<file path="src/rtl/riscv_harness_pkg.sv">
`default_nettype none
// ============================================================================
// Package  : riscv_harness_pkg
// Purpose  : Shared types and constants for the RISC-V memory self-check
//            harness: FSM state encoding, failure codes, index-width helper.
// Revision : 1.0 - initial release
// ============================================================================
package riscv_harness_pkg;

  typedef enum logic [1:0] {
    ST_IDLE    = 2'd0,
    ST_PRELOAD = 2'd1,
    ST_MONITOR = 2'd2,
    ST_DONE    = 2'd3
  } state_t;

  localparam logic [1:0] FAIL_NONE    = 2'd0;
  localparam logic [1:0] FAIL_ADDR    = 2'd1;
  localparam logic [1:0] FAIL_TIMEOUT = 2'd2;

  // Index width for a table of the given depth; never narrower than one bit
  function automatic int idx_width(input int depth);
    return (depth <= 1) ? 1 : $clog2(depth);
  endfunction

endpackage
`default_nettype wire

</file>
<file path="src/rtl/riscv_mem_harness_if.sv">
`default_nettype none
// ============================================================================
// Interface : riscv_mem_harness_if
// Purpose   : Simple data-memory write bus (enable, address, data).
//             master drives the bus, slave observes it. Used both for the
//             CPU write port the harness watches and for the external
//             memory port the harness preloads through.
// Signals   : MemWrite  - write enable
//             DataAdr   - write address (AW bits)
//             WriteData - write data (DW bits)
// Revision  : 1.0 - initial release
// ============================================================================
interface riscv_mem_harness_if #(
  parameter int AW = 32,
  parameter int DW = 32
);
  logic          MemWrite;
  logic [AW-1:0] DataAdr;
  logic [DW-1:0] WriteData;

  modport master (output MemWrite, DataAdr, WriteData);
  modport slave  (input  MemWrite, DataAdr, WriteData);
endinterface
`default_nettype wire

</file>
<file path="src/rtl/riscv_harness_table.sv">
`default_nettype none
// ============================================================================
// Module   : riscv_harness_table
// Purpose  : Register file holding the preload bank and the check bank,
//            each DEPTH entries of (address, data). Contents are not reset.
// Ports    : clk                 - clock
//            we/sel/widx         - write strobe, bank (0 pre, 1 chk), index
//            waddr/wdata         - entry written
//            pre_idx -> pre_*    - read port into preload bank
//            chk_idx -> chk_*    - read port into check bank
//            probe_addr -> in_chk- per-entry check-bank address compare
// Revision : 1.0 - initial release
// ============================================================================
module riscv_harness_table #(
  parameter int DEPTH = 4,
  parameter int IW    = 2,
  parameter int AW    = 32,
  parameter int DW    = 32
) (
  input  wire logic             clk,
  input  wire logic             we,
  input  wire logic             sel,
  input  wire logic [IW-1:0]    widx,
  input  wire logic [AW-1:0]    waddr,
  input  wire logic [DW-1:0]    wdata,
  input  wire logic [IW-1:0]    pre_idx,
  output logic      [AW-1:0]    pre_addr,
  output logic      [DW-1:0]    pre_data,
  input  wire logic [IW-1:0]    chk_idx,
  output logic      [AW-1:0]    chk_addr,
  output logic      [DW-1:0]    chk_data,
  input  wire logic [AW-1:0]    probe_addr,
  output logic      [DEPTH-1:0] in_chk
);

  logic [AW-1:0] r_pre_addr [DEPTH];
  logic [DW-1:0] r_pre_data [DEPTH];
  logic [AW-1:0] r_chk_addr [DEPTH];
  logic [DW-1:0] r_chk_data [DEPTH];

  always_ff @(posedge clk) begin
    if (we) begin
      if (!sel) begin
        r_pre_addr[widx] <= waddr;
        r_pre_data[widx] <= wdata;
      end else begin
        r_chk_addr[widx] <= waddr;
        r_chk_data[widx] <= wdata;
      end
    end
  end

  assign pre_addr = r_pre_addr[pre_idx];
  assign pre_data = r_pre_data[pre_idx];
  assign chk_addr = r_chk_addr[chk_idx];
  assign chk_data = r_chk_data[chk_idx];

  for (genvar k = 0; k < DEPTH; k++) begin : g_probe
    assign in_chk[k] = (r_chk_addr[k] == probe_addr);
  end

endmodule
`default_nettype wire

</file>
<file path="src/rtl/riscv_mem_harness.sv">
`default_nettype none
// ============================================================================
// Module   : riscv_mem_harness
// Purpose  : Self-check harness for the RISC-V CPU top. Preloads memory via
//            the external port with the CPU held in reset, releases the CPU,
//            then watches its data writes for an ordered list of expected
//            (address, data) pairs and reports pass / fail / timeout.
// Ports    : clk, reset          - clock, synchronous active-high reset
//            cfg_*               - table programming (IDLE/DONE only)
//            n_pre, n_chk        - active entry counts, latched on start
//            ign_base, ign_mask  - ignore window for CPU writes
//            start               - begin a run (IDLE/DONE only)
//            cpu_bus (slave)     - CPU data-memory write bus
//            ext_bus (master)    - external memory preload bus
//            cpu_reset, busy, done, pass, fail_code, fail_addr, match_cnt
// Revision : 1.0 - initial release
// ============================================================================
module riscv_mem_harness
  import riscv_harness_pkg::*;
#(
  parameter  int AW      = 32,
  parameter  int DW      = 32,
  parameter  int N_PRE   = 4,
  parameter  int N_CHK   = 4,
  parameter  int TIMEOUT = 20000,
  parameter  int STRICT  = 1,
  localparam int DEPTH   = (N_PRE > N_CHK) ? N_PRE : N_CHK,
  localparam int IW      = idx_width(DEPTH),
  localparam int PW      = $clog2(N_PRE + 1),
  localparam int CW      = $clog2(N_CHK + 1)
) (
  input  wire logic          clk,
  input  wire logic          reset,
  input  wire logic          cfg_we,
  input  wire logic          cfg_sel,
  input  wire logic [IW-1:0] cfg_idx,
  input  wire logic [AW-1:0] cfg_addr,
  input  wire logic [DW-1:0] cfg_data,
  input  wire logic [PW-1:0] n_pre,
  input  wire logic [CW-1:0] n_chk,
  input  wire logic [AW-1:0] ign_base,
  input  wire logic [AW-1:0] ign_mask,
  input  wire logic          start,
  riscv_mem_harness_if.slave  cpu_bus,
  riscv_mem_harness_if.master ext_bus,
  output logic               cpu_reset,
  output logic               busy,
  output logic               done,
  output logic               pass,
  output logic [1:0]         fail_code,
  output logic [AW-1:0]      fail_addr,
  output logic [CW-1:0]      match_cnt
);

  localparam int TW = $clog2(TIMEOUT + 1);

  state_t          r_state, w_state_next;
  logic [PW-1:0]   r_n_pre, r_pre_idx, w_n_pre_lim;
  logic [CW-1:0]   r_n_chk, r_match_cnt, w_n_chk_lim;
  logic            r_phase;
  logic [TW-1:0]   r_cyc;
  logic            r_pass;
  logic [1:0]      r_fail_code;
  logic [AW-1:0]   r_fail_addr;

  logic            w_cfg_open, w_start_run, w_hit, w_listed, w_ignored;
  logic            w_dec_pass, w_dec_fail, w_dec_timeout, w_ext_we;
  logic [AW-1:0]   w_pre_addr, w_chk_addr;
  logic [DW-1:0]   w_pre_data, w_chk_data;
  logic [DEPTH-1:0] w_in_chk, w_active;

  assign w_cfg_open  = (r_state == ST_IDLE) || (r_state == ST_DONE);
  // Counts above the table depth would read past the table; clamp them.
  assign w_n_pre_lim = (n_pre > PW'(N_PRE)) ? PW'(N_PRE) : n_pre;
  assign w_n_chk_lim = (n_chk > CW'(N_CHK)) ? CW'(N_CHK) : n_chk;

  riscv_harness_table #(.DEPTH(DEPTH), .IW(IW), .AW(AW), .DW(DW)) u_table (
    .clk        (clk),
    .we         (cfg_we && w_cfg_open),
    .sel        (cfg_sel),
    .widx       (cfg_idx),
    .waddr      (cfg_addr),
    .wdata      (cfg_data),
    .pre_idx    (IW'(r_pre_idx)),
    .pre_addr   (w_pre_addr),
    .pre_data   (w_pre_data),
    .chk_idx    (IW'(r_match_cnt)),
    .chk_addr   (w_chk_addr),
    .chk_data   (w_chk_data),
    .probe_addr (cpu_bus.DataAdr),
    .in_chk     (w_in_chk)
  );

  // Only entries below the latched n_chk count as "listed" addresses
  for (genvar k = 0; k < DEPTH; k++) begin : g_active
    assign w_active[k] = (int'(r_n_chk) > k);
  end

  assign w_listed  = |(w_in_chk & w_active);
  assign w_ignored = ((cpu_bus.DataAdr & ign_mask) == ign_base);

  always_ff @(posedge clk) begin
    if (reset) r_state <= ST_IDLE;
    else       r_state <= w_state_next;
  end

  always_comb begin
    w_state_next  = r_state;
    w_start_run   = 1'b0;
    w_hit         = 1'b0;
    w_dec_pass    = 1'b0;
    w_dec_fail    = 1'b0;
    w_dec_timeout = 1'b0;
    w_ext_we      = 1'b0;
    cpu_reset     = 1'b1;
    busy          = 1'b0;
    done          = 1'b0;
    case (r_state)
      ST_IDLE, ST_DONE: begin
        done = (r_state == ST_DONE);
        if (start) begin
          w_start_run  = 1'b1;
          w_state_next = (w_n_pre_lim == '0) ? ST_MONITOR : ST_PRELOAD;
        end
      end
      ST_PRELOAD: begin
        busy     = 1'b1;
        w_ext_we = !r_phase;
        if (r_phase && (r_pre_idx == r_n_pre - PW'(1))) w_state_next = ST_MONITOR;
      end
      ST_MONITOR: begin
        busy      = 1'b1;
        cpu_reset = 1'b0;
        w_hit = cpu_bus.MemWrite && (r_match_cnt < r_n_chk) &&
                (cpu_bus.DataAdr == w_chk_addr) && (cpu_bus.WriteData == w_chk_data);
        // Completion beats a stray write, which beats the timeout
        if ((r_match_cnt == r_n_chk) || (w_hit && (r_match_cnt + CW'(1) == r_n_chk)))
          w_dec_pass = 1'b1;
        else if (cpu_bus.MemWrite && !w_hit && !w_listed && !w_ignored && (STRICT != 0))
          w_dec_fail = 1'b1;
        else if (r_cyc == TW'(TIMEOUT - 1))
          w_dec_timeout = 1'b1;
        if (w_dec_pass || w_dec_fail || w_dec_timeout) w_state_next = ST_DONE;
      end
      default: w_state_next = ST_IDLE;
    endcase
  end

  always_ff @(posedge clk) begin
    if (reset) begin
      r_n_pre     <= '0;
      r_n_chk     <= '0;
      r_pre_idx   <= '0;
      r_phase     <= 1'b0;
      r_cyc       <= '0;
      r_match_cnt <= '0;
      r_pass      <= 1'b0;
      r_fail_code <= FAIL_NONE;
      r_fail_addr <= '0;
    end else begin
      if (w_start_run) begin
        r_n_pre     <= w_n_pre_lim;
        r_n_chk     <= w_n_chk_lim;
        r_pre_idx   <= '0;
        r_phase     <= 1'b0;
        r_cyc       <= '0;
        r_match_cnt <= '0;
        r_pass      <= 1'b0;
        r_fail_code <= FAIL_NONE;
        r_fail_addr <= '0;
      end
      if (r_state == ST_PRELOAD) begin
        r_phase <= ~r_phase;
        if (r_phase) r_pre_idx <= r_pre_idx + PW'(1);
      end
      if (r_state == ST_MONITOR) begin
        r_cyc <= r_cyc + TW'(1);
        if (w_hit)         r_match_cnt <= r_match_cnt + CW'(1);
        if (w_dec_pass)    r_pass      <= 1'b1;
        if (w_dec_fail) begin
          r_fail_code <= FAIL_ADDR;
          r_fail_addr <= cpu_bus.DataAdr;
        end
        if (w_dec_timeout) r_fail_code <= FAIL_TIMEOUT;
      end
    end
  end

  assign ext_bus.MemWrite  = w_ext_we;
  assign ext_bus.DataAdr   = w_ext_we ? w_pre_addr : '0;
  assign ext_bus.WriteData = w_ext_we ? w_pre_data : '0;

  assign pass      = r_pass;
  assign fail_code = r_fail_code;
  assign fail_addr = r_fail_addr;
  assign match_cnt = r_match_cnt;

endmodule
`default_nettype wire

</file>
<file path="src/flat_wrapper.sv">
// flat-port wrapper written by rule: the top's interface ports become plain ports
module riscv_mem_harness_flat import riscv_harness_pkg::*;
#(
  parameter  int AW      = 32,
  parameter  int DW      = 32,
  parameter  int N_PRE   = 4,
  parameter  int N_CHK   = 4,
  parameter  int TIMEOUT = 20000,
  parameter  int STRICT  = 1,
  localparam int DEPTH   = (N_PRE > N_CHK) ? N_PRE : N_CHK,
  localparam int IW      = idx_width(DEPTH),
  localparam int PW      = $clog2(N_PRE + 1),
  localparam int CW      = $clog2(N_CHK + 1)
)
  (clk, reset, cfg_we, cfg_sel, cfg_idx, cfg_addr, cfg_data, n_pre, n_chk, ign_base, ign_mask, start, cpu_reset, busy, done, pass, fail_code, fail_addr, match_cnt, cpu_bus_MemWrite, cpu_bus_DataAdr, cpu_bus_WriteData, ext_bus_MemWrite, ext_bus_DataAdr, ext_bus_WriteData);
  riscv_mem_harness_if #(.AW(AW), .DW(DW)) cpu_bus_i ();
  riscv_mem_harness_if #(.AW(AW), .DW(DW)) ext_bus_i ();
  input  wire logic clk;
  input  wire logic reset;
  input  wire logic cfg_we;
  input  wire logic cfg_sel;
  input  wire logic [IW-1:0] cfg_idx;
  input  wire logic [AW-1:0] cfg_addr;
  input  wire logic [DW-1:0] cfg_data;
  input  wire logic [PW-1:0] n_pre;
  input  wire logic [CW-1:0] n_chk;
  input  wire logic [AW-1:0] ign_base;
  input  wire logic [AW-1:0] ign_mask;
  input  wire logic start;
  output logic cpu_reset;
  output logic busy;
  output logic done;
  output logic pass;
  output logic [1:0] fail_code;
  output logic [AW-1:0] fail_addr;
  output logic [CW-1:0] match_cnt;
  input wire logic [$bits(cpu_bus_i.MemWrite)-1:0] cpu_bus_MemWrite;
  input wire logic [$bits(cpu_bus_i.DataAdr)-1:0] cpu_bus_DataAdr;
  input wire logic [$bits(cpu_bus_i.WriteData)-1:0] cpu_bus_WriteData;
  output wire logic [$bits(ext_bus_i.MemWrite)-1:0] ext_bus_MemWrite;
  output wire logic [$bits(ext_bus_i.DataAdr)-1:0] ext_bus_DataAdr;
  output wire logic [$bits(ext_bus_i.WriteData)-1:0] ext_bus_WriteData;
  assign cpu_bus_i.MemWrite = cpu_bus_MemWrite;
  assign cpu_bus_i.DataAdr = cpu_bus_DataAdr;
  assign cpu_bus_i.WriteData = cpu_bus_WriteData;
  assign ext_bus_MemWrite = ext_bus_i.MemWrite;
  assign ext_bus_DataAdr = ext_bus_i.DataAdr;
  assign ext_bus_WriteData = ext_bus_i.WriteData;
  riscv_mem_harness #(.AW(AW), .DW(DW), .N_PRE(N_PRE), .N_CHK(N_CHK), .TIMEOUT(TIMEOUT), .STRICT(STRICT)) u_core (.clk(clk), .reset(reset), .cfg_we(cfg_we), .cfg_sel(cfg_sel), .cfg_idx(cfg_idx), .cfg_addr(cfg_addr), .cfg_data(cfg_data), .n_pre(n_pre), .n_chk(n_chk), .ign_base(ign_base), .ign_mask(ign_mask), .start(start), .cpu_bus(cpu_bus_i), .ext_bus(ext_bus_i), .cpu_reset(cpu_reset), .busy(busy), .done(done), .pass(pass), .fail_code(fail_code), .fail_addr(fail_addr), .match_cnt(match_cnt));
endmodule
</file>
<file path="config.mk">
export PLATFORM = asap7
export DESIGN_NAME = riscv_mem_harness_flat
export DESIGN_NICKNAME = d
export VERILOG_FILES = /design/src/rtl/riscv_harness_pkg.sv /design/src/rtl/riscv_mem_harness_if.sv /design/src/rtl/riscv_harness_table.sv /design/src/rtl/riscv_mem_harness.sv /design/src/flat_wrapper.sv
export SDC_FILE = /design/constraint.sdc
export NUM_CORES = 1
export LEC_CHECK = 0
export BUFFER_PORTS_ARGS = -buffer_cell BUFx2_ASAP7_75t_R
export CAP_MARGIN = 25
export CORE_MARGIN = 1.2
export CORE_UTILIZATION = 55
export CORNER = TC
export CTS_BUF_LIST = BUFx4_ASAP7_75t_R BUFx8_ASAP7_75t_R BUFx16f_ASAP7_75t_R
export DETAILED_ROUTE_END_ITERATION = 16
export PLACE_DENSITY = 0.81
export SYNTH_ARGS = -nofsm -noshare
export SYNTH_HDL_FRONTEND = slang
export SYNTH_SLANG_ARGS = --single-unit
</file>
<file path="constraint.sdc">
# times in ps, capacitances in fF
create_clock -name clk -period 695 [get_ports clk]
set_clock_uncertainty 10 [all_clocks]
set_input_delay 69.5 -clock clk [delete_from_list [all_inputs] [get_ports clk]]
set_output_delay 69.5 -clock clk [all_outputs]
set_load 5 [all_outputs]
</file>
<file path="asap7_excerpts/config.mk">
# Excerpt of asap7/config.mk
# A value set with ?= is a default, which the design's own settings replace.
export DONT_USE_CELLS          = *x1p*_ASAP7* *xp*_ASAP7*
export DONT_USE_CELLS          += SDF* ICG*
export IO_PLACER_H             ?= M4
export IO_PLACER_V             ?= M5
export PLACE_DENSITY ?= 0.60
export MIN_ROUTING_LAYER       ?= M2
export MIN_CLK_ROUTING_LAYER   ?= M4
export MAX_ROUTING_LAYER       ?= M7
</file>
<file path="asap7_excerpts/tech.lef">
# Excerpt of asap7/lef/asap7_tech_1x_201209.lef
LAYER M2
  TYPE ROUTING ;
  DIRECTION HORIZONTAL ;
  WIDTH 0.018 ;
  PITCH 0.045 0.036 ;
END M2
LAYER M3
  TYPE ROUTING ;
  DIRECTION VERTICAL ;
  PITCH 0.036 ;
  WIDTH 0.018 ;
END M3
LAYER M4
  TYPE ROUTING ;
  DIRECTION HORIZONTAL ;
  PITCH 0.048 ;
  WIDTH 0.024 ;
END M4
LAYER M5
  TYPE ROUTING ;
  DIRECTION VERTICAL ;
  PITCH 0.048 ;
  WIDTH 0.024 ;
END M5
LAYER M6
  TYPE ROUTING ;
  DIRECTION HORIZONTAL ;
  PITCH 0.064 ;
  WIDTH 0.032 ;
END M6
LAYER M7
  TYPE ROUTING ;
  DIRECTION VERTICAL ;
  PITCH 0.064 ;
  WIDTH 0.032 ;
  TYPE ROUTING ;
  DIRECTION VERTICAL ;
END M7
# Excerpt of asap7/lef/asap7sc7p5t_28_R_1x_220121a.lef
SITE asap7sc7p5t
  CLASS CORE ;
  SIZE 0.054 BY 0.270 ;
END asap7sc7p5t
</file>
<file path="asap7_excerpts/setRC.tcl">
# Excerpt of asap7/setRC.tcl
# kohm/um and fF/um, for estimates until the routed wires are extracted.
set_layer_rc -layer M2 -resistance 4.62311E-02 -capacitance 1.84542E-01
set_layer_rc -layer M3 -resistance 3.63251E-02 -capacitance 1.53955E-01
set_layer_rc -layer M4 -resistance 2.03083E-02 -capacitance 1.89434E-01
set_layer_rc -layer M5 -resistance 1.93005E-02 -capacitance 1.71593E-01
set_layer_rc -layer M6 -resistance 1.18619E-02 -capacitance 1.76146E-01
set_layer_rc -layer M7 -resistance 1.25311E-02 -capacitance 1.47030E-01
set_wire_rc -signal -resistance 3.23151E-02 -capacitance 1.73323E-01
set_wire_rc -clock -resistance 5.13971E-02 -capacitance 1.44549E-01
</file>
<file path="asap7_excerpts/cells.lib">
/* Excerpt of the cell library that the flow read, with its values unchanged. It holds, for a
   selection of cell families, the type with the most instances after synthesis of the first run.
   Some cells of the worst setup path after layout of the first run are included. Some of that
   path's arcs have their delay table, in full. Of an arc's conditions, only those that set its
   delay on the path are kept. Units and nominal conditions, the same in each file, are given once.
   Everything else is left out. */
/* asap7/lib/NLDM/asap7sc7p5t_AO_RVT_TT_nldm_211120.lib.gz */
library (asap7sc7p5t_AO_RVT_TT_nldm_211120) {
  delay_model : table_lookup;
  capacitive_load_unit (1,ff);
  leakage_power_unit : "1pW";
  time_unit : "1ps";
  voltage_unit : "1V";
  nom_temperature : 25;
  nom_voltage : 0.7;
  operating_conditions (PVT_0P7V_25C) {
    process : 1;
    temperature : 25;
    voltage : 0.7;
  }
  lu_table_template (delay_template_7x7_x1) {
    variable_1 : input_net_transition;
    variable_2 : total_output_net_capacitance;
  }
  cell (AO21x1_ASAP7_75t_R) {
    area : 0.08748;
    leakage_power () {
      value : 121.333;
    }
    pin (Y) {
      direction : output;
      function : "(A1 * A2) + (B)";
      timing () {
        related_pin : "B";
        timing_sense : positive_unate;
        timing_type : combinational;
        when : "(!A1 * A2)";
        cell_fall (delay_template_7x7_x1) {
          index_1 ("5, 10, 20, 40, 80, 160, 320");
          index_2 ("0.72, 1.44, 2.88, 5.76, 11.52, 23.04, 46.08");
          values ( \
            "20.81, 23.8612, 29.1279, 38.7999, 57.5879, 94.9455, 169.559", \
            "22.0584, 25.1099, 30.3734, 40.0511, 58.8442, 96.2096, 170.819", \
            "24.6174, 27.6486, 32.9208, 42.6057, 61.4042, 98.7667, 173.379", \
            "28.9417, 32.0751, 37.433, 47.1668, 65.987, 103.329, 177.942", \
            "35.149, 38.4277, 43.9538, 53.8348, 72.8262, 110.203, 184.794", \
            "44.1108, 47.6239, 53.3742, 63.4855, 82.4563, 120.003, 194.66", \
            "57.3373, 61.3034, 67.5283, 77.9373, 96.9572, 134.506, 209.271" \
          );
        }
      }
    }
    pin (A1) {
      direction : input;
      capacitance : 0.556025;
    }
    pin (A2) {
      direction : input;
      capacitance : 0.57002;
    }
    pin (B) {
      direction : input;
      capacitance : 0.570737;
    }
  }
}
/* asap7/lib/NLDM/asap7sc7p5t_INVBUF_RVT_TT_nldm_220122.lib.gz */
library (asap7sc7p5t_INVBUF_RVT_TT_nldm_211120) {
  cell (INVx1_ASAP7_75t_R) {
    area : 0.04374;
    leakage_power () {
      value : 51.1588;
    }
    pin (Y) {
      direction : output;
      function : "!A";
    }
    pin (A) {
      direction : input;
      capacitance : 0.619928;
    }
  }
}
/* asap7/lib/NLDM/asap7sc7p5t_SEQ_RVT_TT_nldm_220123.lib */
library (asap7sc7p5t_SEQ_RVT_TT_nldm_220123) {
  cell (DFFHQNx1_ASAP7_75t_R) {
    area : 0.2916;
    leakage_power () {
      value : 229.737;
    }
    pin (QN) {
      direction : output;
      function : "IQN";
    }
    pin (CLK) {
      direction : input;
      capacitance : 0.474736;
    }
    pin (D) {
      direction : input;
      capacitance : 0.558822;
    }
    ff (IQN,IQNN) {
      clocked_on : "CLK";
      next_state : "!D";
    }
  }
}
/* asap7/lib/NLDM/asap7sc7p5t_SIMPLE_RVT_TT_nldm_211120.lib.gz */
library (asap7sc7p5t_SIMPLE_RVT_TT_nldm_211120) {
  lu_table_template (delay_template_7x7_x1) {
    variable_1 : input_net_transition;
    variable_2 : total_output_net_capacitance;
  }
  cell (NAND2x1_ASAP7_75t_R) {
    area : 0.08748;
    leakage_power () {
      value : 91.2355;
    }
    pin (Y) {
      direction : output;
      function : "(!A) + (!B)";
    }
    pin (A) {
      direction : input;
      capacitance : 0.990183;
    }
    pin (B) {
      direction : input;
      capacitance : 0.990331;
    }
  }
  cell (NOR2x1_ASAP7_75t_R) {
    area : 0.08748;
    leakage_power () {
      value : 82.0628;
    }
    pin (Y) {
      direction : output;
      function : "(!A * !B)";
    }
    pin (A) {
      direction : input;
      capacitance : 1.00136;
    }
    pin (B) {
      direction : input;
      capacitance : 1.01718;
    }
  }
  cell (OR5x1_ASAP7_75t_R) {
    area : 0.11664;
    pin (Y) {
      direction : output;
      function : "(A) + (B) + (C) + (D) + (E)";
      timing () {
        related_pin : "E";
        timing_sense : positive_unate;
        timing_type : combinational;
        cell_fall (delay_template_7x7_x1) {
          index_1 ("5, 10, 20, 40, 80, 160, 320");
          index_2 ("0.72, 1.44, 2.88, 5.76, 11.52, 23.04, 46.08");
          values ( \
            "45.4282, 49.9858, 57.2298, 69.0952, 89.6148, 127.793, 202.651", \
            "46.5301, 51.051, 58.3369, 70.1981, 90.7104, 128.885, 203.747", \
            "48.4148, 52.9409, 60.2208, 72.0801, 92.6114, 130.787, 205.631", \
            "51.6454, 56.1852, 63.4548, 75.3126, 95.836, 134.026, 208.878", \
            "56.4926, 61.1164, 68.4875, 80.4544, 101.062, 139.182, 214.048", \
            "62.7173, 67.5539, 75.1443, 87.3886, 108.389, 146.953, 221.826", \
            "71.0968, 76.2651, 84.3625, 97.1768, 118.579, 157.382, 232.573" \
          );
        }
      }
    }
    pin (A) {
      direction : input;
      capacitance : 0.516661;
    }
    pin (B) {
      direction : input;
      capacitance : 0.469667;
    }
    pin (C) {
      direction : input;
      capacitance : 0.468006;
    }
    pin (D) {
      direction : input;
      capacitance : 0.468636;
    }
    pin (E) {
      direction : input;
      capacitance : 0.505944;
    }
  }
}
</file>
* After elaboration in Yosys (flattened, before gate mapping)
Memory sizes are Yosys's and may differ from the RTL's. A register that Yosys moved wholly into a read port is not among the register bits.
Index checks and enable logic that the tools add are counted.
** Operators by class
- $add $sub $neg :: 4
- $lt $le $gt $ge :: 7
- Equal/unequal tests :: 17
- Mux-type cells :: 58
- Bitwise gates (word level) :: 3
- Reductions and logical operators :: 25
** Operators by type and width (number)
- 32-bit equality test :: 7
- 32-bit 2-to-1 mux :: 5
- 32-bit AND :: 1
- 1-bit 2-to-1 mux :: 30
- 15-bit 2-to-1 mux :: 2
- 2-bit 2-to-1 mux :: 12
- 3-bit 2-to-1 mux :: 8
- 15-bit by 1-bit adder with 15-bit output, second input constant :: 1
- 15-bit equality test, second input constant :: 1
- 3-bit equality test :: 3
- 1-bit logical AND :: 9
- 3-bit by 1-bit adder with 3-bit output, second input constant :: 2
- 3-bit by 1-bit > comparator with 1-bit output, second input constant :: 2
- 3-bit by 2-bit > comparator with 1-bit output, second input constant :: 2
- 3-bit > comparator, second input constant :: 2
- 2-bit one-hot mux with 3 select lines :: 1
- 4-bit AND :: 1
- 2-bit equality test, second input constant :: 2
- 1-bit zero test :: 4
- 1-bit logical OR :: 4
- 2-bit by 1-bit != test with 1-bit output, second input constant :: 2
- 2-bit nonzero test :: 2
- 2-bit OR reduction :: 2
- 4-bit OR reduction :: 1
- 8 further kinds :: 8
** Word-level totals
- Bits in registers :: 65
- Bits in writable memories :: 512
- Output and inout port bits :: 106
- Memories :: 4
** Memories
- u_core.u_table.r_chk_addr :: depth 4, bits a word 32, rd ports 5, clocked after Yosys merged registers in 1, wr ports 1, line riscv_harness_table.sv:38 : logic [AW-1:0] r_chk_addr [DEPTH];
- u_core.u_table.r_chk_data :: depth 4, bits a word 32, rd ports 1, clocked after Yosys merged registers in 1, wr ports 1, line riscv_harness_table.sv:39 : logic [DW-1:0] r_chk_data [DEPTH];
- u_core.u_table.r_pre_addr :: depth 4, bits a word 32, rd ports 1, clocked after Yosys merged registers in 1, wr ports 1, line riscv_harness_table.sv:36 : logic [AW-1:0] r_pre_addr [DEPTH];
- u_core.u_table.r_pre_data :: depth 4, bits a word 32, rd ports 1, clocked after Yosys merged registers in 1, wr ports 1, line riscv_harness_table.sv:37 : logic [DW-1:0] r_pre_data [DEPTH];

* Logic depth before layout (Yosys ltp)
Gate-level depths: netlist of the first run.
- Word-level depth :: 15
- Depth in mapped cells :: 12

* Modules after synthesis
Synthesis of the first run repeated with hierarchy kept, for this count alone.
** Unflattened totals
- Cells, all modules :: 3459
- Area, all modules :: 442.503 um^2
** By module, submodules not included
- riscv_harness_table :: instances 1, cells an instance 2806, area an instance 364.340 um^2, sequential area each 149.299 um^2
- riscv_mem_harness :: instances 1, cells an instance 653, area an instance 78.163 um^2, sequential area each 18.954 um^2

* Worst setup path before layout of the first run
OpenSTA, ideal clock, no wires.
- Path type :: input to register
- Start point :: input port cpu_bus_DataAdr[26]
- End point :: register u_core.r_fail_addr[0], in the netlist u_core.fail_addr[0]
- Arrival :: 395.4 ps
- Required time :: 664.4 ps
- Slack :: 269.0 ps
- Cell stages on the path :: 10
- Path buffers :: 2
- Cells stage by stage :: BUFx2 > XNOR2x2 > OR4x1 > OR5x1 > OR5x1 > OAI22x1 > OR4x2 > OA21x2 > BUFx2 > AO32x1
** Between the ends
- Longest elaborated chain between the ends :: 13
- Elaborated cells on any way between the ends :: 25
- Classes of those cells :: eq/ne: 6; mux: 6; bitwise: 2; reduce/logical: 11
** RTL lines
- from (decl) :: line flat_wrapper.sv:38 : input wire logic [$bits(cpu_bus_i.DataAdr)-1:0] cpu_bus_DataAdr;
- branches (longest 8 deep; another with 32-bit equality test)
- 1-bit 2-to-1 mux (*) :: line riscv_mem_harness.sv:137 : if ((r_match_cnt == r_n_chk) || (w_hit && (r_match_cnt + CW'(1) == r_n_chk)))
- 1-bit 2-to-1 mux (*) (2 in series) :: line riscv_mem_harness.sv:118 : case (r_state)
- 32-bit 2-to-1 mux (*) :: line riscv_mem_harness.sv:180 : if (w_dec_fail) begin
- 32-bit 2-to-1 mux (*) :: line riscv_mem_harness.sv:176 : if (r_state == ST_MONITOR) begin
- to (signal assigned) :: line riscv_mem_harness.sv:182 : r_fail_addr <= cpu_bus.DataAdr;
- to (decl) :: line riscv_mem_harness.sv:64 : logic [AW-1:0] r_fail_addr;
Mark *: on every way between the ends. The select of a mux whose other input is x is not followed.
A chain may end at the register's enable or synchronous reset.

* Final worst setup path of the first run
- Start point :: register u_core.r_match_cnt[1], in the netlist u_core.match_cnt[1]
- End point :: register u_core.r_fail_code[1], in the netlist u_core.fail_code[1]
** Between the ends
- Longest elaborated chain between the ends :: 15
- Elaborated cells on any way between the ends :: 24
- Classes of those cells :: add/sub: 1; order compare: 1; eq/ne: 2; mux: 11; reduce/logical: 9
** RTL lines
- from (decl) :: line riscv_mem_harness.sv:59 : logic [CW-1:0] r_n_chk, r_match_cnt, w_n_chk_lim;
- from (signal assigned) :: line riscv_mem_harness.sv:178 : if (w_hit) r_match_cnt <= r_match_cnt + CW'(1);
- 3-bit less-than comparator :: line riscv_mem_harness.sv:134 : w_hit = cpu_bus.MemWrite && (r_match_cnt < r_n_chk) &&
- 1-bit logical AND (2 in series) :: line riscv_mem_harness.sv:134
- 1-bit logical AND :: line riscv_mem_harness.sv:135 : (cpu_bus.DataAdr == w_chk_addr) && (cpu_bus.WriteData == w_chk_data);
- 1-bit zero test :: line riscv_mem_harness.sv:139 : else if (cpu_bus.MemWrite && !w_hit && !w_listed && !w_ignored && (STRICT != 0))
- 1-bit logical AND (3 in series) :: line riscv_mem_harness.sv:139
- 1-bit 2-to-1 mux :: line riscv_mem_harness.sv:139
- 1-bit 2-to-1 mux :: line riscv_mem_harness.sv:137
- 1-bit 2-to-1 mux (2 in series) :: line riscv_mem_harness.sv:118
- 2-bit 2-to-1 mux :: line riscv_mem_harness.sv:180
- 2-bit 2-to-1 mux (*) :: line riscv_mem_harness.sv:184 : if (w_dec_timeout) r_fail_code <= FAIL_TIMEOUT;
- 2-bit 2-to-1 mux (*) :: line riscv_mem_harness.sv:176
- to (signal assigned) :: line riscv_mem_harness.sv:169 : r_fail_code <= FAIL_NONE;
- to (signal assigned) :: line riscv_mem_harness.sv:181 : r_fail_code <= FAIL_ADDR;
- to (signal assigned) :: line riscv_mem_harness.sv:184
- to (decl) :: line riscv_mem_harness.sv:63 : logic [1:0] r_fail_code;
Every way passes the cells marked *; elsewhere a longest branch is shown, timed or not. The select of a mux whose other input is x is not followed.

* Cells and area after synthesis of the first run, for the excerpt's cell types
** Cells by type
- DFFHQNx1 :: number 577, area 168.253 um^2
- AO21x1 :: number 569, area 49.776 um^2
- NOR2x1 :: number 552, area 48.289 um^2
- INVx1 :: number 333, area 14.565 um^2
- NAND2x1 :: number 256, area 22.395 um^2
- OR5x1 :: number 14, area 1.633 um^2
- other types (32) :: number 1200, area 131.526 um^2
- total :: number 3501, area 436.438 um^2

* Cell delays on the worst setup path of the routed design of the first run
Extracted parasitics: loads include the wires, and delays are computed at the effective capacitance, not at the whole load.
** Start of the path
- Path type :: register to register
- Launch clock arrival :: 109.3 ps
** Arcs
- DFFHQNx3 :: pins CLK -> QN, edges rise -> fall, wire delay to the input 0.0 ps, input transition 18.5 ps, fanout 3, load capacitance 3.80 fF, arc delay 77.6 ps, arrival at the output 186.9 ps
- BUFx10 :: pins A -> Y, edges fall -> fall, wire delay to the input 0.2 ps, input transition 34.5 ps, fanout 38, load capacitance 35.67 fF, arc delay 37.4 ps, arrival at the output 224.5 ps
- BUFx24 :: pins A -> Y, edges fall -> fall, wire delay to the input 13.5 ps, input transition 56.3 ps, fanout 98, load capacitance 83.82 fF, arc delay 42.8 ps, arrival at the output 280.7 ps
- AND2x2 :: pins B -> Y, edges fall -> fall, wire delay to the input 71.2 ps, input transition 227.4 ps, fanout 1, load capacitance 0.71 fF, arc delay 58.1 ps, arrival at the output 410.1 ps
- AO21x1 :: pins B -> Y, edges fall -> fall, wire delay to the input 0.1 ps, input transition 15.0 ps, fanout 4, load capacitance 5.25 fF, arc delay 38.8 ps, arrival at the output 449.0 ps
- AND3x1 :: pins C -> Y, edges fall -> fall, wire delay to the input 1.5 ps, input transition 43.2 ps, fanout 1, load capacitance 0.63 fF, arc delay 26.2 ps, arrival at the output 476.7 ps
- OR4x1 :: pins C -> Y, edges fall -> fall, wire delay to the input 0.1 ps, input transition 9.8 ps, fanout 1, load capacitance 0.68 fF, arc delay 36.7 ps, arrival at the output 513.5 ps
- OR4x1 :: pins D -> Y, edges fall -> fall, wire delay to the input 0.1 ps, input transition 13.5 ps, fanout 1, load capacitance 0.67 fF, arc delay 38.0 ps, arrival at the output 551.6 ps
- OR5x1 :: pins E -> Y, edges fall -> fall, wire delay to the input 0.1 ps, input transition 13.4 ps, fanout 1, load capacitance 0.67 fF, arc delay 46.8 ps, arrival at the output 598.4 ps
- OR4x1 :: pins B -> Y, edges fall -> fall, wire delay to the input 0.1 ps, input transition 15.4 ps, fanout 3, load capacitance 3.10 fF, arc delay 47.8 ps, arrival at the output 646.3 ps
- AND5x1 :: pins D -> Y, edges fall -> fall, wire delay to the input 0.6 ps, input transition 31.2 ps, fanout 2, load capacitance 1.76 fF, arc delay 34.8 ps, arrival at the output 681.7 ps
- OA21x2 :: pins A1 -> Y, edges fall -> fall, wire delay to the input 0.1 ps, input transition 16.8 ps, fanout 1, load capacitance 0.63 fF, arc delay 24.9 ps, arrival at the output 706.6 ps
** At the end point
- Arrival :: 706.7 ps
- Required time :: 787.5 ps
- Slack :: 80.9 ps

==> results.yml, run 1 <==
die:
  start_util_pct: 55.9
  die_h_um: 30.6
  core_um2: 781
  io_pins: 312
  die_w_um: 30.6
  die_area_um2: 934
  rows: 103
global_route:
  grt_pass1_vias: 28100
  grt-ovfl-total: 0
  grt_pass1_wl_mm: 16.1
  grtUsageTotal_pct: 13.5
  grt_max_degree: 136
final_layout:
  final_cell_mix: "DFFHQNx1, AO21x1, NOR2x1"
  antennaDiodeCount: 0
  final_nets: 4020
  final_layout_size_suffix_gt1_share_pct: 30.4
  final-instance-count-excl-fill: 4095
  final_common_cell: "DFFHQNx1"
  synthToLayoutAreaGrowth_pct: 9.93
  fillCellCount: 3980
pwr:
  vdd_drop_max_mv: 3.41
  p_per_area_nw_per_um2: 8060
  p_leak_nw: 393
yosys:
  synth_ff_type: "DFFHQNx1"
  syn-num-nets: 3707
  synthesis.area_per_instance_um2: 0.125
  ys_types: 38
  ys_seq_elements: 577
  synth.cell_area_um2: 436
  ys_seq_area_share_pct: 38.6
  synthArstFlopShare_pct: 0
  synthCells: 3501
  yosysWarningCount: 1
cts:
  clock_sinks: 577
  clockRootBuffer: "BUFx8"
  ctsResizeCount: 0
  clk_pin_slew_ps: 19
  cts_tree: "done"
  cts_buffers: 31
  cts_max_level: 1
  insertion_delay_ps: 110
  postCtsSetupRepairBufs: 0
  clk_path_buf_depth: 3
  cts_hold_buf: 175
drt:
  routed_via_density: 7.91
  vias: 32400
  drt_iter0_drc: 902
  wl_mm: 11.0
  final_antenna_net_count: 0
  wl_per_cell_um: 2.67
  drtPass1Iterations: 4
  remaining_drc_errors: 0
critical_path:
  worst_setup_path_end_kind: "register"
  setup.worst_path.start: "u_core.match_cnt[1]"
  cp.arrival_ps: 707
  required_ps: 788
  r2r-start: "u_core.match_cnt[1]"
  r2r-end: "u_core.fail_code[1]"
  crit_end: "u_core.fail_code[1]"
  cp_max_fo: 98
  worst_path_max_delay_cell: "DFFHQNx3"
  cp_common_cell: "OR4x1"
  cp_top_family: "simple AND/OR/NAND/NOR gates"
  cpPeakStageDelay_ps: 78
  cp.depth: 11
  r2r_cells: 11
  crit_chain: "BUFx10 > BUFx24 > AND2x2 > AO21x1 > AND3x1 > OR4x1 > OR4x1 > OR5x1 > OR4x1 > AND5x1 > OA21x2"
  path_buf_inv: 2
  start_kind: "register"
  reg2reg_slack_ps: 81
  worstSetupPathType: "register to register"
sta:
  fin_crit_sh_pct: 88.4
  setup_viol: 0
  clock.fmax_ghz: 1.63
  setup_tns_ps: 0
  worst_pin_slew_ps: 342
  finalHoldViolations: 0
  final.min_clock_period_ps: 614
  hold_slack_ps: 3.56
  max_slew_margin_pct: -6.81
  timing.final.max_slew_violations: 26
  rsz0062_at_grt: "false"
status:
  outcome: "complete, but fails checks"
  violations: "slew limit"
min_path:
  holdCritPathClass: "primary input to register"
  hp-start: "cfg_addr[3]"
place:
  gp_congestion: 0.675
  dp.cells: 3855
  port_buffers: 311
  dp_hpwl_mm: 7.87
run:
  maxCapViolCount: 0
[power by group]
group | switching [W] | internal, W | total (W)
sequential | 0.000318 | 0.00156 | 0.00188
combinational | 0.000532 | 0.000736 | 0.00127
clock | 0.000364 | 0.000358 | 0.000722
total | 0.00121 | 0.00265 | 0.00387
[worst reg2reg max path, stage delays in order, from the launching register on]
cell      delay, ps
DFFHQNx3         78
BUFx10           38
BUFx24           56
AND2x2          129
AO21x1           39
AND3x1           28
OR4x1            37
OR4x1            38
OR5x1            47
OR4x1            48
AND5x1           35
OA21x2           25
[layer usage]
layer  track usage, %  vias to the layer above  wire length (µm)
M6                  0                        0                 5
M4               4.17                      270              1650
M7                  0                        -                 0
M1                  -                    12400                 -
M5               2.96                        4               391
M3               25.0                     2379              4770
M2               34.2                    17400              4140
[stage by stage]
step           setup WS [ps]  cell area [µm²]  total power, W  utilization, %
2_1_floorplan            269              436         0.00294               -
3_3_place_gp             136              453         0.00313            58.0
3_5_place_dp             130              453         0.00314            58.0
4_1_cts                  126              479         0.00385            61.3
5_1_grt                 92.8              480         0.00396            61.4
6_report                80.9              480         0.00387            61.4
[state kept, by name, summed over array words and instances (netlist names)]
| register | count |
|---|---|
| u_core.r_state | 2 |
| u_core.r_n_pre | 3 |
| u_core.u_table.r_pre_data | 128 |
| u_core.r_n_chk | 3 |
| u_core.r_phase | 1 |
| u_core.pass | 1 |
| u_core.fail_code | 2 |
| u_core.fail_addr | 32 |
| u_core.u_table.r_chk_addr | 128 |
| u_core.u_table.r_chk_data | 128 |
| u_core.r_cyc | 15 |
| u_core.u_table.r_pre_addr | 128 |
| u_core.match_cnt | 3 |
| u_core.r_pre_idx | 3 |
[worst min path at each step]
stage | end | slack [ps] | cells after the start
after floorplan | u_core.fail_addr[10] | 54 | 2
after global placement | u_core.fail_addr[24] | 53 | 2
after detailed placement | u_core.fail_addr[20] | 53 | 2
after CTS | u_core.u_table.r_pre_addr[1][3] | 0.07 | 3
after global routing | u_core.u_table.r_chk_data[1][16] | 0.2 | 3
final | u_core.u_table.r_pre_addr[1][3] | 4 | 3
[kinds of logic after synthesis]
logic type / share of synthesized area (%)
AO/OA/AOI/OAI: 25.2
XOR/XNOR: 4.89
flip-flops: 38.6
AND/OR/NAND/NOR: 23.5
adder cells (fa/ha/maj): 0.0601
buffers and inverters: 7.77
[cell type report]
cell class,instances,area [µm²],share of cell area [%]
clock buffers,41,11.3,2.36
repair buffers,538,41.7,8.69
multi-input cells,2333,234,48.8
clock inverters,15,2.04,0.425
well taps,258,7.52,1.57
inverters,333,14.6,3.04
flip-flops and latches,577,168,35.1
[cells in the mapped netlist, types with 17 or more instances]
| library cell | instances | area, µm² |
|---|---|---|
| NOR3x1 | 29 | 4.65 |
| NAND2x1 | 256 | 22.4 |
| OR3x1 | 62 | 5.42 |
| AO21x1 | 569 | 49.8 |
| OA21x2 | 104 | 10.6 |
| AO22x1 | 19 | 2.49 |
| OAI22x1 | 17 | 2.48 |
| XNOR2x2 | 94 | 15.1 |
| DFFHQNx1 | 577 | 168 |
| NOR2x1 | 552 | 48.3 |
| OA211x2 | 226 | 26.4 |
| OR4x1 | 41 | 4.18 |
| AO32x1 | 30 | 3.50 |
| AOI21x1 | 27 | 3.15 |
| OAI21x1 | 38 | 4.43 |
| XOR2x2 | 39 | 6.25 |
| AND3x1 | 41 | 3.59 |
| AND4x1 | 27 | 2.76 |
| INVx1 | 333 | 14.6 |
| AND2x2 | 71 | 6.21 |
| BUFx2 | 242 | 17.6 |
(Power assumes the default switching activity.)
==> run 2: changes to the inputs <==
Settings changed: PLACE_DENSITY 0.81 to 0.76.
Clock period 695 ps to 770 ps, I/O delays scaled along.
==> results.yml, run 2 (synthesis gave the netlist of run 1 again) <==
sta:
  worst_pin_slew_ps: 403
  setup_tns_ps: 0
  rsz0062_at_grt: "false"
  max_slew_margin_pct: -25.9
  timing.final.max_slew_violations: 162
  clock.fmax_ghz: 1.61
  finalHoldViolations: 0
  final.min_clock_period_ps: 620
  fin_crit_sh_pct: 80.6
  setup_viol: 0
drt:
  drtPass1Iterations: 5
  drt_iter0_drc: 842
  routed_via_density: 8.02
  remaining_drc_errors: 0
  vias: 32000
  wl_mm: 10.9
  wl_per_cell_um: 2.73
  final_antenna_net_count: 0
status:
  violations: "slew limit"
  outcome: "complete, but fails checks"
pwr:
  p_leak_nw: 382
  p_per_area_nw_per_um2: 7350
  vdd_drop_max_mv: 3.14
cts:
  clockRootBuffer: "BUFx8"
  postCtsSetupRepairBufs: 0
  clock_sinks: 577
  insertion_delay_ps: 110
  cts_buffers: 31
  ctsResizeCount: 0
  cts_tree: "done"
  cts_max_level: 1
  clk_path_buf_depth: 3
  clk_pin_slew_ps: 18
die:
  die_w_um: 30.6
  core_um2: 781
  rows: 103
  start_util_pct: 55.9
  die_area_um2: 934
  die_h_um: 30.6
  io_pins: 312
global_route:
  grt_max_degree: 129
  grtUsageTotal_pct: 13.5
  grt_pass1_vias: 27400
  grt_pass1_wl_mm: 15.9
  grt-ovfl-total: 0
critical_path:
  cpPeakStageDelay_ps: 102
  cp_common_cell: "OR4x1"
  worstSetupPathType: "register to register"
  reg2reg_slack_ps: 150
  cp_max_fo: 107
  crit_chain: "BUFx6f > OA211x2 > OR3x1 > AO22x1 > OR5x1 > OR4x1 > OR4x1 > AND5x1 > OA21x2"
  cp_top_family: "simple AND/OR/NAND/NOR gates"
  start_kind: "register"
  cp.arrival_ps: 712
  path_buf_inv: 1
  worst_path_max_delay_cell: "OA211x2"
  worst_setup_path_end_kind: "register"
  required_ps: 862
final_layout:
  fillCellCount: 4234
  final_cell_mix: "DFFHQNx1, AO21x1, NOR2x1"
  fin_area_um2: 471
  final_nets: 3919
  final_layout_size_suffix_gt1_share_pct: 28.5
  final_common_cell: "DFFHQNx1"
  synthToLayoutAreaGrowth_pct: 7.96
  antennaDiodeCount: 0
min_path:
  holdCritPathClass: "primary input to register"
place:
  gp_congestion: 0.672
  place_area_um2: 452
  dp_hpwl_mm: 7.88
  port_buffers: 311
run:
  maxCapViolCount: 0
run 2: area by class of cell:
type / instances / area [µm²] / area share [%]
Clock buffer: 43 / 11.7 / 2.48
Clock inverter: 13 / 1.17 / 0.248
Inverter: 333 / 14.6 / 3.10
Multi-Input combinational cell: 2333 / 234 / 49.7
Sequential cell: 577 / 168 / 35.7
Tap cell: 258 / 7.52 / 1.60
Timing Repair Buffer: 437 / 33.6 / 7.13
run 2: path summary, 6_finish.rpt:
| path | from | to | cells after the start |
|---|---|---|---|
| setup reg to reg | u_core.match_cnt[1] | u_core.fail_code[1] | 9 |
| setup / recovery | u_core.match_cnt[1] | u_core.fail_code[1] | 9 |
| hold / removal | cpu_bus_DataAdr[0] | u_core.fail_addr[0] | 2 |
| hold reg to reg | u_core.fail_addr[8] | u_core.fail_addr[8] | 2 |
run 2: power by group:
part | internal, W | total (W) | switching, W
Sequential | 0.00141 | 0.00169 | 0.000285
Combinational | 0.000657 | 0.00114 | 0.000479
Clock | 0.000324 | 0.000636 | 0.000312
run 2: layer usage:
metal	up-vias	GRT usage (%)	routed length [µm]
M7	-	0	1
M6	2	0	8
M5	8	2.64	325
M4	258	4.11	1570
M3	2228	25.3	4810
M2	17300	34.0	4220
M1	12200	-	-
run 2: metrics by stage:
step	std cells	hold slack, ps	total power, W	setup WS, ps	util (%)
finish	3994	6.65	0.00346	150	60.3
global route	3994	2.02	0.00355	167	60.3
CTS	3994	0.555	0.00346	188	60.3
detailed placement	3848	53.4	0.00283	192	57.9
global placement	3848	52.9	0.00282	194	57.9
floorplan	3501	53.5	0.00266	337	-
run 2: timing repair:
action / 4_1_cts / 5_1_grt
hold endpoints to repair: 472 / 0
hold buffers: 90 / 0
endpoints found under the setup margin: 0 / 0
==> run 3: changes to the inputs <==
Settings changed: ABC_AREA set to 1.
Clock period 770 ps to 597 ps, I/O delays scaled along.
==> results.yml, run 3 <==
sta:
  fin_crit_sh_pct: 92.8
  timing.final.max_slew_violations: 0
  finalHoldViolations: 0
  final.min_clock_period_ps: 554
  worst_pin_slew_ps: 266
  setup_viol: 0
  hold_slack_ps: 3.07
  setup_slack_ps: 43.0
  setup_tns_ps: 0
  max_slew_margin_pct: 17.0
  clock.fmax_ghz: 1.81
  rsz0062_at_grt: "false"
final_layout:
  fin_util_pct: 61.1
  final_common_cell: "NOR2x1"
  multi_input_area_um2: 251
  final_nets: 4267
  fillCellCount: 4418
  antennaDiodeCount: 0
  synthToLayoutAreaGrowth_pct: 10.1
  seq_area_um2: 168
  final_cell_mix: "NOR2x1, AO21x1, DFFHQNx1"
  final_layout_size_suffix_gt1_share_pct: 20.9
drt:
  drt_iter0_drc: 756
  routed_via_density: 7.74
  remaining_drc_errors: 0
  wl_mm: 11.5
  wl_per_cell_um: 2.64
  drtPass1Iterations: 4
  vias: 33700
  final_antenna_net_count: 0
critical_path:
  required_ps: 688
  worstSetupPathType: "register to register"
  reg2reg_slack_ps: 43
  start_kind: "register"
  cp.arrival_ps: 645
  cp_max_fo: 75
  worst_setup_path_end_kind: "register"
place:
  port_buffers: 311
  place_ws_ps: 76.8
  gp_congestion: 0.645
  dp_hpwl_mm: 8.17
die:
  die_w_um: 31.2
  die_area_um2: 973
  core_um2: 822
  die_h_um: 31.2
  rows: 106
  io_pins: 312
  start_util_pct: 55.5
min_path:
  holdCritPathClass: "primary input to register"
pwr:
  p_per_area_nw_per_um2: 11400
  vdd_drop_max_mv: 4.57
  p_leak_nw: 408
cts:
  clk_path_buf_depth: 3
  insertion_delay_ps: 116
  cts_max_level: 1
  cts_buffers: 30
  clockRootBuffer: "BUFx8"
  clk_pin_slew_ps: 19
  cts_tree: "done"
  ctsResizeCount: 0
  clock_sinks: 577
yosys:
  synthTopCellsByArea: "DFFHQNx1, NOR2x1, AO21x1, OAI21x1, NAND2x1"
  yosysWarningCount: 1
  yosys-top-cells-count: "NOR2x1, AO21x1, DFFHQNx1"
  ys_seq_elements: 577
  yosys.cell_count.top_type: "NOR2x1"
  synthesis.area_per_instance_um2: 0.123
  ys_types: 41
  ys_seq_area_share_pct: 36.9
  synth.cell_area_um2: 456
  synth_top_area_share_pct: 36.9
  synthCells: 3697
  synth_ff_type: "DFFHQNx1"
  synth_top_area_cell: "DFFHQNx1"
  synthArstFlopShare_pct: 0
  syn-num-nets: 3903
global_route:
  grtUsageTotal_pct: 13.7
  grt_pass1_vias: 29500
  grt_max_degree: 129
  grt-ovfl-total: 0
  grt_pass1_wl_mm: 16.9
status:
  outcome: "completed"
run:
  maxCapViolCount: 0
## run 3: critical path: stages (launching register included)
cell	delay (ps)
DFFHQNx3	97
BUFx10	49
NOR2x1	48
INVx1	20
AOI21x1	13
OAI21x1	17
NAND2x1	12
NAND2x1	15
NOR2x1	15
NAND2x1	18
NOR3x1	23
NAND3x1	32
OAI21x1	27
NOR2x2	19
AOI21x1	16
NAND2x1	17
AOI21x1	11
BUFx2	22
## run 3: worst paths after layout
check                             from                         endpoint  cells past startpoint
setup / recovery   u_core.match_cnt[0]                u_core.r_state[1]                     17
hold / removal             cfg_data[6]  u_core.u_table.r_chk_data[0][6]                      3
setup reg to reg   u_core.match_cnt[0]                u_core.r_state[1]                     17
hold reg to reg   u_core.fail_addr[26]             u_core.fail_addr[26]                      1
## run 3: kinds of logic after synthesis
kind of cell,share of synthesized area [%]
xor+xnor,3.41
compound gates,27.5
simple gates,24.2
buf+inv,8.04
flops,36.9
## run 3: where the power goes
part           switching (W)  total [W]  internal [W]
Sequential          0.000541    0.00267       0.00213
Clock               0.000430   0.000848      0.000418
Combinational        0.00105    0.00220       0.00115
## run 3: metrics by stage
step                power [W]  area [µm²]  cells
floorplan             0.00452         456   3697
global placement      0.00483         472   4073
detailed placement    0.00485         472   4073
CTS                   0.00571         502   4350
global route          0.00588         502   4351
finish                0.00573         502   4351
## run 3: routing by layer
layer | part of all wire [%] | global-route usage, % | vias up | wire length, µm
M7 | 0 | 0 | - | 0
M6 | 0 | 0 | 0 | 0
M5 | 2.3 | 1.80 | 0 | 269
M4 | 14 | 3.79 | 250 | 1600
M3 | 46 | 26.8 | 2351 | 5280
M2 | 38 | 34.4 | 18200 | 4330
M1 | - | - | 12900 | -
## run 3: final cells by class
class,count,area share (%)
multi-input cells,2542,50.0
flip-flops and latches,577,33.5
repair buffers,587,9.22
inverters,323,2.88
clock buffers,38,2.22
well taps,266,1.55
clock inverters,18,0.558
## run 3: timing repair
action	4_1_cts	5_1_grt
setup buffers	0	0
hold endpoints to repair	545	0
hold buffers	221	0
